===== config.mk =====
export PLATFORM = asap7
export DESIGN_NAME = instr_fetch
export DESIGN_NICKNAME = d
export VERILOG_FILES = /design/src/rtl/instr_fetch.sv
export SDC_FILE = /design/constraint.sdc
export NUM_CORES = 1
export LEC_CHECK = 0
export ABC_AREA = 1
export BUFFER_PORTS_ARGS = -buffer_cell BUFx2_ASAP7_75t_R
export CAP_MARGIN = 20
export CORE_UTILIZATION = 35
export CORNER = WC
export DETAILED_ROUTE_END_ITERATION = 8
export SLEW_MARGIN = 20
export SYNTH_ARGS = -nofsm -noshare
export SYNTH_HDL_FRONTEND = slang
export SYNTH_SLANG_ARGS = --single-unit

===== constraint.sdc =====
# times in ps, capacitances in fF
create_clock -name clk -period 1680 [get_ports clk]
set_clock_uncertainty 5 [all_clocks]
set_input_delay 84 -clock clk [delete_from_list [all_inputs] [get_ports clk]]
set_output_delay 84 -clock clk [all_outputs]
set_load 5 [all_outputs]

===== src/rtl/instr_fetch.sv =====
// Instruction fetch unit for the LEG CPU.
// Owns the program counter and fetches 32-bit instruction words over a
// req/ack handshake. The word is held for the control unit until it is retired.
// On retirement the next PC is computed from pc_sel. A misaligned target
// parks the unit in a sticky FAULT state, which only reset clears.
module instr_fetch #(
  parameter int                ADDR_W   = 64,
  parameter logic [ADDR_W-1:0] RESET_PC = '0
) (
  input  logic              clk,
  input  logic              rst_n,
  input  logic              pc_update,
  input  logic [1:0]        pc_sel,
  input  logic [63:0]       k,
  input  logic [63:0]       reg_target,
  output logic              imem_req,
  output logic [ADDR_W-1:0] imem_addr,
  input  logic              imem_ack,
  input  logic [31:0]       imem_rdata,
  output logic [31:0]       instr,
  output logic              instr_valid,
  output logic [ADDR_W-1:0] pc,
  output logic              fault
);

  typedef enum logic [2:0] {
    IDLE,
    REQ,
    WAIT,
    VALID,
    FAULT
  } state_t;

  state_t            state_q;
  logic [ADDR_W-1:0] pc_q;
  logic [31:0]       instr_q;
  logic              valid_q;
  logic              fault_q;

  logic [63:0]       kShift;
  logic [ADDR_W-1:0] nextPc_d;

  // Candidate next PC for a retirement. All adds wrap modulo 2^ADDR_W.
  always_comb begin
    kShift   = k << 2;
    nextPc_d = pc_q;
    case (pc_sel)
      2'd1:    nextPc_d = pc_q + ADDR_W'(4);
      2'd2:    nextPc_d = reg_target[ADDR_W-1:0];
      2'd3:    nextPc_d = pc_q + kShift[ADDR_W-1:0];
      default: nextPc_d = pc_q;
    endcase
  end

  // Fetch FSM, which also holds the PC, the instruction and the status registers.
  // Reset aborts any outstanding fetch immediately.
  always_ff @(posedge clk or negedge rst_n) begin
    if (!rst_n) begin
      state_q <= IDLE;
      pc_q    <= RESET_PC;
      instr_q <= '0;
      valid_q <= 1'b0;
      fault_q <= 1'b0;
    end else begin
      case (state_q)
        IDLE: begin
          state_q <= REQ;
        end
        REQ, WAIT: begin
          if (imem_ack) begin
            instr_q <= imem_rdata;
            valid_q <= 1'b1;
            state_q <= VALID;
          end else begin
            state_q <= WAIT;
          end
        end
        VALID: begin
          if (pc_update && (pc_sel != 2'd0)) begin
            pc_q    <= nextPc_d;
            valid_q <= 1'b0;
            if (nextPc_d[1:0] != 2'b00) begin
              fault_q <= 1'b1;
              state_q <= FAULT;
            end else begin
              state_q <= REQ;
            end
          end
        end
        FAULT: begin
          state_q <= FAULT;
        end
        default: begin
          state_q <= IDLE;
        end
      endcase
    end
  end

  assign imem_req    = (state_q == REQ) || (state_q == WAIT);
  assign imem_addr   = pc_q;
  assign instr       = instr_q;
  assign instr_valid = valid_q;
  assign pc          = pc_q;
  assign fault       = fault_q;

endmodule


==> results.md, run 1 <==
Route:
- The final layout contains routed wiring with a total length of 6340 um.
- The first TritonRoute pass finished after 4 iterations.
- The count of nets left with antenna violations after detail routing is 0.
- Dividing the detail-routed wire length by the instance count gives 2.55 um.
- The via density per instance is 7.06.
- The number of remaining DRC errors is 0.
- The detailed-route via count is 17553.
- The first-iteration detailed-routing DRC count is 243.

Synth:
- The dominant register cell in the synthesized netlist is DFFASRHQNx1.
- After synthesis, the netlist uses 38 different library cells.
- The sequential element share of the synthesized area is 17.2%.
- The mapped cell area is 222 um^2.
- In the synthesized netlist, the number of instances is 1911.
- For this run, the number of Yosys warnings is 1.
- Dividing the synthesized area by the synthesized cell count gives 0.116 um^2.
- After synthesis, the share of flip-flops with an asynchronous set or reset is 100%.
- The synthesized design contains 101 register bits.

Setup path:
- The required time of the critical path is 1733 ps.
- At the worst endpoint, the arrival time is 850 ps.
- The worst setup path is captured at a register.
- STA classifies the critical path startpoint as an input pin.
- The setup path with the least slack is of type input pin to register.
- The maximum fanout count along the critical path is 28.

Final layout:
- Leaving out fill and tap cells, the most frequent cell in the layout is BUFx2.
- The share of the core filled with cells in the final layout is 39.7%.
- The layout filler cell count is 3280.
- The finished cells cover 251 um^2.
- After the last flow step, the layout net total stands at 2414.
- The register area is 38.3 um^2.
- The antenna cell count is 0.
- The total area of multi-input combinational cells is 157 um^2.
- The top cell types in the final layout, fill and taps aside, are 333 x BUFx2, 314 x INVx1, 287 x AOI21x1.
- The share of cells above drive strength 1 is 29.6%.
- The signed area change from the synthesized netlist to the final layout is 12.6%.

Power and ir drop:
- The worst-case IR drop observed on VDD is 0.421 mV.
- In this run the static leakage power is 2980 nW.
- The power density normalized to cell area is 516 nW/um^2.

Global route:
- The via count of the first global-routing pass is 16328.
- Entering global routing, the biggest net connects 66 pins.
- Summed over all layers, the global routing overflow is 0.
- The first global-routing pass estimated 9390 um of wire.
- The total routing usage reported by global routing is 10.3%.

CTS:
- The maximum buffer depth of the clock tree is 2.
- The clock reaches the later pin of the worst-skew pair after 90 ps.
- Clock-pin slew was measured on the worst setup and hold paths at 34 ps.
- Buffers inserted during clock tree synthesis total 9.
- The number of buffers inserted to repair setup after CTS is 0.
- CTS saw 101 sinks.
- The tree is rooted in a BUFx8.
- The deepest level of the CTS H-tree is 3.
- The TritonCTS clock tree is done.

Timing:
- Of the available clock period, the critical path in the final layout requires 47.4%.
- For the pin with the worst max-slew slack, the measured transition is 230 ps.
- Once routing completed, OpenROAD measured the worst setup slack at 883 ps.
- The sum of negative setup slack is 0 ps.
- Setup violations remaining at the end of the flow were counted as 0.
- Setup repair after global routing left no endpoint under its margin.
- Timing would allow up to 1250 MHz.
- Across all hold checks on the routed design, the worst slack comes to 13.0 ps.
- The number of endpoints with negative hold slack in the final report was 0.
- In this run the tightest slew margin relative to its limit is 28.1%.
- The worst path in the final design needs a cycle of 797 ps, including I/O delays and setup.
- The number of pins exceeding their max-slew limit in the final report was 0.

Placement:
- Buffers placed on the I/O ports in this run total 326.
- The worst slack at placement is 796 ps.
- The final weighted congestion of routability-driven global placement is 0.624.
- The total cell area at the placement stage is 247 um^2.
- The half-perimeter wire length after detailed placement is 5480 um.

Flow run:
- Max-cap violations in this run came to 0.

Status:
- The flow ran to the end, and the final reports show no timing, DRC or antenna violations.

Floorplan:
- The die outline area is 740 um^2.
- In this run the standard cell core region covers 632 um^2.
- The number of placement rows is 93.
- The die outline height is 27.2 um.
- The I/O pin count is 329.
- The horizontal die dimension is 27.2 um.
- For this configuration, the core starts out at a cell density of 35.2%.

Hold path:
- The tightest min-delay check is of the input pin to async pin type.
-- metal layers --
layer  track usage, %  routed length, um  part of all wire, %
M2               23.7               2390                   38
M3               20.5               3000                   47
M4               3.64                712                   11
M5               2.52                239                  3.8
M6                  0                  0                    0
M7                  0                  0                    0
-- area by class of cell --
type,count,share of cell area (%)
sequential,101,15.3
timing repair buffer,344,10.3
clock inverter,6,0.483
tie,101,1.76
multi-input combinational,1348,62.6
clock buffer,10,0.710
tap,233,2.71
inverter,342,6.15
-- path summary, 6_finish.rpt --
check	start	endpoint	slack (ps)	depth (start not counted)
max reg2reg	state_q[0]	imem_addr[2]	989	7
min reg2reg	imem_addr[24]	imem_addr[24]	78	1
min	rst_n	imem_addr[0]	13	2
max in group asynchronous	rst_n	imem_addr[29]	1504	3
min in group clk	reg_target[39]	imem_addr[39]	18	3
max	pc_sel[0]	imem_addr[57]	883	14
-- cells in the mapped netlist, drive strengths merged, types with 2 or more instances --
cell | count | area [um^2]
NAND3 | 63 | 13.6
DFFASRHQN | 101 | 38.3
OR3 | 11 | 0.962
NOR2 | 245 | 24.2
OR2 | 2 | 0.175
AND3 | 42 | 3.91
BUF | 119 | 12.0
NOR3 | 17 | 2.73
AOI22 | 22 | 3.21
OAI21 | 205 | 23.9
INV | 342 | 15.4
NAND2 | 222 | 23.1
XNOR2 | 3 | 0.481
AO21 | 88 | 7.70
AOI21 | 287 | 33.5
AOI211 | 3 | 0.525
OA21 | 20 | 2.04
AND2 | 32 | 3.03
XOR2 | 81 | 13.0
-- metrics by stage --
| stage | total power [mW] | std cells |
|---|---|---|
| floorplan | 0.0741 | 2011 |
| global placement | 0.0850 | 2466 |
| detailed placement | 0.0853 | 2466 |
| CTS | 0.130 | 2482 |
| global route | 0.134 | 2485 |
| finish | 0.129 | 2485 |
-- power breakdown --
part,switching [mW],internal (mW),leakage [nW]
Combinational,0.0317,0.0161,2720
Sequential,0,0.0340,212
Clock,0.0256,0.0189,49.4
Total,0.0573,0.0690,2980
-- sequential cells by signal, indices dropped and copies added (netlist names) --
name / count
fault: 1
imem_addr: 64
instr: 32
instr_valid: 1
state_q: 3
-- critical path: stages --
cell and delay, ps:
BUFx8 53, BUFx5 108, BUFx3 122, NAND3x1 48
XOR2x2 75, NAND2x1 48, NOR2x1 59, NAND2x2 44
NOR2x2 28, AOI21x1 33, OAI21x1 25, AOI21x1 23
NAND2x1 31, AOI21x1 21
-- kinds of logic after synthesis --
family,share of synthesized area [%]
other,0.0197
buffers and inverters,12.3
adders and majority gates,0.151
AOI/OAI and AO/OA,32.0
xor gates and xnor gates,6.06
and+or+nand+nor,32.3
DFF,17.2
-- repair_timing --
action | in CTS | in global routing
endpoints found under the hold margin | 0 | 5
gates resized for setup | 0 | 0
hold buffers | 0 | 1
No activity file was read; power rests on OpenSTA's default activity.
==> run 2, diff against run 1 <==
Clock period 1680 ps to 785 ps, I/O delays scaled along.
==> run 2 against run 1 <==
  * Combinational power is 130% higher
  * Worst setup slack got worse by 730 ps
  * Die area stayed put
  * Critical endpoint is now imem_addr[63]
==> results.md, run 2 (same netlist as run 1, synthesis figures left out) <==
Setup path:
- The startpoint identified for the worst register-to-register timing path is imem_addr[2].
- The worst stage delay on the critical path is 80 ps.
- The reg-to-reg endpoint is imem_addr[28].
- Counting stages on the worst path, the most repeated cell is NAND2x2.
- The critical path starts at pc_sel[1].
- The nature of the critical path startpoint is an input pin.
- The slowest stage cell on the critical path is NAND2x2.
- The number of cells on the worst reg-to-reg path is 11.
- The worst setup path is captured at a register.
- In this run the register-to-register setup slack is 162 ps.
- The type of the worst setup path is input pin to register.
- The data arrival time at the worst-slack endpoint is 688 ps.
- Walking the worst path, the cells encountered are BUFx6f -> NAND2x2 -> BUFx6f -> BUFx2 -> OA21x2 -> NOR2x1 -> NAND2x1 -> NOR2x1 -> NAND2x2 -> NOR2x2 -> NAND2x2 -> AOI21x1 -> NOR3x1 -> OAI21x1 -> AOI21x1 -> BUFx2.
- Of all nets on the critical path, the largest fanout is 16.
- At the worst endpoint, the required time is 842 ps.

Route:
- The total routed wirelength is 6440 um.
- The number of remaining DRC errors is 0.
- The detailed-route via count is 17981.
- In this run, the number of DRC markers left after iteration 0 of detailed routing was 242.
- Once detail routing completed, the nets flagged for antenna violations numbered 0.
- After detailed routing, the average wire length per cell comes to 2.46 um.
- The first detailed-routing pass ran for 4 iterations.
- The via density per instance is 6.87.

CTS:
- TritonCTS built the clock tree.
- The number of buffers inserted to repair setup after CTS is 0.
- Buffers inserted during clock tree synthesis total 9.
- Clock tree synthesis found a total of 101 sinks.
- Buffers inserted to repair hold after CTS numbered 108.
- The clock transition at the registers of the reported paths is 35 ps.
- The root buffer cell is BUFx8.
- The maximum buffer depth of the clock tree is 2.
- At the later pin of the worst-skew pair, clock insertion delay measures 91 ps.
- The deepest level of the CTS H-tree is 3.

Power and ir drop:
- Across the VDD grid, the largest voltage drop is 0.994 mV.
- The leakage power figure is 3150 nW.
- The power density normalized to cell area is 1080 nW/um^2.

Status:
- The flow ran to the end, and the final reports show no timing, DRC or antenna violations.

Timing:
- The fmax is 1590 MHz.
- Subtracting the final worst setup slack from the clock period gives 631 ps.
- The number of pins exceeding their max-slew limit in the final report is 0.
- Adding up every negative setup slack in the final design gives 0 ps.
- The number of endpoints with negative hold slack in the final report came to 0.
- The fraction of the cycle the final worst path needs is 80.4%.
- Setup repair after global routing left no endpoint under its margin.
- Across all hold checks on the routed design, the worst slack comes to 5.24 ps.
- Measured against its own limit, the worst slew margin works out to 26.1%.
- The slew at the pin closest to its max-slew limit is 236 ps.
- Setup violations remaining at the end of the flow were counted as 0.
- The post-route worst setup slack is 154 ps.

Flow run:
- The max capacitance violation total is 0.

Global route:
- The remaining global-route overflow is 0.
- Entering global routing, the biggest net connects 63 pins.
- The global-route wire length before repair is 9560 um.
- The via count of the first global-routing pass was 16993.
- In the global route stage, overall resource usage came out at 10.5%.

Final layout:
- The repair_antennas step left the layout with diodes totalling 0.
- The signed area change from the synthesized netlist to the final layout is 17.3%.
- The most common cell after layout, fill and taps aside is BUFx2.
- The register with the most flip-flops in the layout has 64 of them.
- After the last flow step, the layout net total stands at 2545.
- In the layout the commonest cells are 450 x BUFx2, 314 x INVx1, 287 x AOI21x1.
- The post-route cell area is 261 um^2.
- After the flow finishes, the layout carries non-filler instances totaling 2616.
- The share of cells above drive strength 1 is 33.4%.

Floorplan:
- During I/O placement, the number of pins put on the boundary was 329.
- The die is 27.2 um wide.
- The starting density of the core is 35.2%.
- The number of placement rows is 93.
- The die outline height is 27.2 um.
- The die covers 740 um^2.
- The total core area is 632 um^2.

Hold path:
- The worst hold path terminates at imem_addr[40].
- The instance count along the most critical hold path is 4.
- The type of the worst min-delay path is input pin to register.
- The launch instance of the worst min-delay path is reg_target[40].

Placement:
- Counting tap cells, the placed design contains a total of 2483 instances.
- The total cell area at the placement stage is 249 um^2.
- The worst slack at placement is 83.6 ps.
- Summed over all nets, the half-perimeter wirelength after detailed placement is 5570 um.
- Routability-driven placement finished with a final weighted congestion of 0.624.
- The quantity of I/O buffers inserted on ports is 326.
## run 2: cell count changes in the layout (fill, tap and decap cells not counted)
cell,change
BUFx3,+1
BUFx5,+1
BUFx16f,-1
BUFx2,+117
BUFx12f,+1
BUFx6f,+12
## run 2: worst max-delay path by stage
stage,slack (ps),end,cells after the start
6_report,154,imem_addr[63],16
5_1_grt,125,imem_addr[63],16
4_1_cts,161,imem_addr[63],16
3_5_place_dp,84,imem_addr[63],15
3_3_place_gp,88,imem_addr[46],16
2_1_floorplan,172,imem_addr[28],12
## run 2: worst max-delay path, delay by kind of cell
| family | cells | cell delay (ps) |
|---|---|---|
| AO/OA/AOI/OAI | 4 | 114 |
| buffers and inverters | 4 | 187 |
| AND/OR/NAND/NOR | 8 | 331 |
## run 2: where the power goes
| group | switching, mW | internal [mW] | total [mW] |
|---|---|---|---|
| Combinational | 0.0702 | 0.0405 | 0.114 |
| Sequential | 0 | 0.0728 | 0.0731 |
| Clock | 0.0544 | 0.0405 | 0.0949 |
| Total | 0.125 | 0.154 | 0.282 |
## run 2: routing by layer
| layer | global-route usage (%) | up-vias | wire length [um] |
|---|---|---|---|
| M7 | 0 | - | 0 |
| M6 | 0 | 0 | 3 |
| M5 | 2.60 | 4 | 222 |
| M4 | 3.30 | 189 | 643 |
| M3 | 21.3 | 987 | 3100 |
| M2 | 23.9 | 9932 | 2480 |
| M1 | - | 6869 | - |
## run 2: final cells by class
type,instances,area (um^2)
repair buffers,475,36.3
clock buffers,10,1.78
fillers,3300,371
tie cells,101,4.42
well taps,233,6.79
clock inverters,6,1.21
inverters,342,15.4
multi-input cells,1348,157
flip-flops and latches,101,38.3
## run 2: per-stage QoR
step	util (%)	total power, mW
2_1_floorplan	-	0.155
3_3_place_gp	39.4	0.180
3_5_place_dp	39.4	0.181
4_1_cts	41.1	0.284
5_1_grt	41.3	0.293
6_report	41.3	0.282
==> run 3, diff against run 2 <==
Clock period 785 ps to 650 ps, I/O delays scaled along.
==> run 3 against run 2 <==
  * Die area unchanged
  * First-iteration DRC count increased by 14%
  * Register-to-register slack got worse by 120 ps
  * Highest routed layer is now M5
  * Cell area increased by 2.2%
  * Combinational power is 25% higher
  * Via count rose by 2.1%
  * Sequential power rose by 21%
  * Critical path depth down 4
  * Largest power group unchanged
  * Count of clock-buffer cells in the layout unchanged
==> results.md, run 3 (same netlist as run 1, synthesis figures left out) <==
Final layout:
- The number of flip-flops under the largest register name is 64.
- The top cell types in the final layout, fill and taps aside, are 528 x BUFx2, 314 x INVx1, 287 x AOI21x1.
- 0 antenna diodes ended up in the layout.
- The share of cells above drive strength 1 is 35.7%.
- The signed area change from the synthesized netlist to the final layout is 19.9%.
- At the end of the flow, the number of nets in the layout was 2629.
- Fill cells in the final layout number 3297.
- The most common cell after layout, fill and taps aside is BUFx2.
- Once layout is complete, the cells apart from fillers number 2700.
- Measured on the finished design, the core utilization comes to 42.2%.

Power and ir drop:
- The internal portion of the total power is 190 uW.
- The leakage power figure is 3240 nW.
- The analysis attributes to net switching a power of 150 uW.
- In this run switching power makes up 43.7% of total power.
- The power density normalized to cell area is 1290 nW/um^2.
- The maximum resistive drop on vdd is 1.09 mV.
- The share of total power in combinational logic is 41.4%.
- The proportion of power drawn by flip-flops and latches is 25.6%.
- The clock network power share is 33.0%.

CTS:
- In this run the clock root is driven by a BUFx8.
- In this run the post-CTS setup repair buffer count came out at 0.
- The total clock sinks is 101.
- The clock transition at the registers of the reported paths is 32 ps.
- The clock tree synthesis step divided the H-tree into 3 levels.
- Buffers inserted during clock tree synthesis total 9.
- The later-pin clock latency in the skew report is 89 ps.
- After clock tree synthesis, the repair step resized 0 gates.
- Hold repair after CTS inserted 147 buffers.
- The clock passes through at most 2 buffers.
- The TritonCTS clock tree is done.

Route:
- After detailed routing, the number of remaining DRC violations is 0.
- The first-iteration detailed-routing DRC count is 275.
- After detailed routing, the average wire length per cell comes to 2.40 um.
- The routed design has 6480 um of wire.
- The detailed-routing wirelength on M2 is 2460 um.
- In the detailed route, the total length drawn on M4 is 645 um.
- The first detailed-routing pass ran for 5 iterations.
- In the detailed route, the total length drawn on M3 is 3180 um.
- Routed signal wires occupy layers up through M5.
- The detailed-route via count is 18353.
- In this run the remaining antenna-violating nets after routing total 0.
- In the routed layout, each cell is associated on average with a via count of 6.80.

Global route:
- Summed over all layers, the global routing overflow is 0.
- The via count of the first global-routing pass is 17296.
- The maximum number of pins on one net before global-route repair is 37.
- The global-route wire length before repair is 9670 um.
- Global routing used 10.6% of the available tracks.

Setup path:
- The worst setup path is captured at a register.
- The kind of cell adding the most delay to the critical path is compound AO/OA/AOI/OAI gates.
- The nature of the critical path startpoint is a register.
- Together, buffers and inverters on the worst path number 2.
- The critical path is of the register to register type.
- The most numerous cell type found on the critical path is AOI21x1.
- The data arrival time at the worst-slack endpoint is 664 ps.
- Of all nets on the critical path, the largest fanout is 5.
- The worst register-to-register path has a depth of 12.
- STA puts the critical path data required time at 702 ps.
- The slowest stage cell on the critical path is DFFASRHQNx1.
- The worst register-to-register path ends at imem_addr[51].
- The critical path goes through INVx1 -> AND4x1 -> NOR2x1 -> OAI21x1 -> AOI21x1 -> OAI21x1 -> AOI21x1 -> NOR2x1 -> INVx2 -> AOI21x1 -> OAI21x1 -> AOI21x1.
- The largest single stage delay on the critical path is 117 ps.
- The worst register-to-register path has a setup slack of 38 ps.
- The startpoint of the worst-slack reg-to-reg timing path is imem_addr[3].

Hold path:
- The type of the worst min-delay path is input pin to register.
- The worst hold path was traced through 3 stages.
- For hold timing, the worst endpoint is imem_addr[29].
- The worst hold path begins at reg_target[29].

Timing:
- Headroom to the max-slew limit came out at 25.0%.
- Dividing the final minimum period by the clock period gives 94.1%.
- The slew at the pin closest to its max-slew limit is 240 ps.
- Timing would allow up to 1630 MHz.
- Setup repair after global routing left no endpoint under its margin.
- The number of endpoints with negative hold slack in the final report is 0.
- The tightest hold path in the finished design has a slack of 4.30 ps.
- Setup violations remaining at the end of the flow were counted as 0.
- The number of pins exceeding their max-slew limit in the final report was 0.
- The sum of negative setup slack is 0 ps.
- The routed design could run at a clock period as short as 612 ps.

Floorplan:
- After floorplanning, the core was sized to cover 632 um^2.
- The die is 27.2 um wide.
- In this run the vertical extent of the chip is 27.2 um.
- The number of placement rows is 93.
- The initial utilization of the core area, before any placement, comes to 35.2%.
- The I/O pin count is 329.
- The floorplan step defined a die boundary enclosing 740 um^2.

Flow run:
- The max capacitance violation total is 0.

Placement:
- The number of placed instances, taps included, is 2537.
- The half-perimeter wire length after detailed placement is 5600 um.
- The quantity of I/O buffers inserted on ports is 326.
- Routability-driven placement finished with a final weighted congestion of 0.627.

Status:
- The run finished with clean final reports.
## run 3: how the worst max path moves through the flow
stage / endpoint / from / depth (start not counted) / slack [ps]
CTS: imem_addr[51] / imem_addr[3] / 12 / 39
finish: imem_addr[51] / imem_addr[3] / 12 / 38
global placement: imem_addr[57] / pc_sel[0] / 15 / 12
global route: imem_addr[51] / imem_addr[3] / 12 / 18
detailed placement: imem_addr[23] / pc_sel[0] / 13 / 7
floorplan: imem_addr[28] / imem_addr[2] / 12 / 37
## run 3: area by class of cell
type                    count  area [um^2]  share of cell area (%)
well taps                 233         6.79                    2.55
clock inverters             6         1.21                   0.454
flip-flops and latches    101         38.3                    14.4
repair buffers            559         42.1                    15.8
inverters                 342         15.4                    5.78
clock buffers              10         1.78                   0.667
multi-input cells        1348          157                    58.8
tie cells                 101         4.42                    1.66
## run 3: routing by layer
layer / GRT usage, % / vias up
M2: 24.1 / 10065
M3: 21.8 / 1059
M6: 0 / 0
M7: 0 / -
M5: 2.12 / 0
M4: 3.28 / 190
M1: - / 7039
## run 3: worst register-to-register path, delay by kind of cell, from the launching register on
kind | cells | stage delay, ps
buffers and inverters | 2 | 82
and+or+nand+nor | 3 | 130
AOI/OAI and AO/OA | 7 | 248
DFF | 1 | 117
## run 3: power groups by stage
stage	registers (mW)	logic, mW	clock network, mW
floorplan	0.0908	0.0963	0
global placement	0.0908	0.130	0
detailed placement	0.0908	0.130	0
CTS	0.0882	0.142	0.115
global route	0.0881	0.149	0.119
finish	0.0881	0.142	0.113
## run 3: stage by stage
step	cell area (um^2)	setup slack [ps]	total power, mW
2_1_floorplan	227	36.9	0.187
3_5_place_dp	253	7.23	0.221
4_1_cts	267	39.4	0.346
6_report	267	38.1	0.344
5_1_grt	267	18.3	0.356
3_3_place_gp	253	12.3	0.220
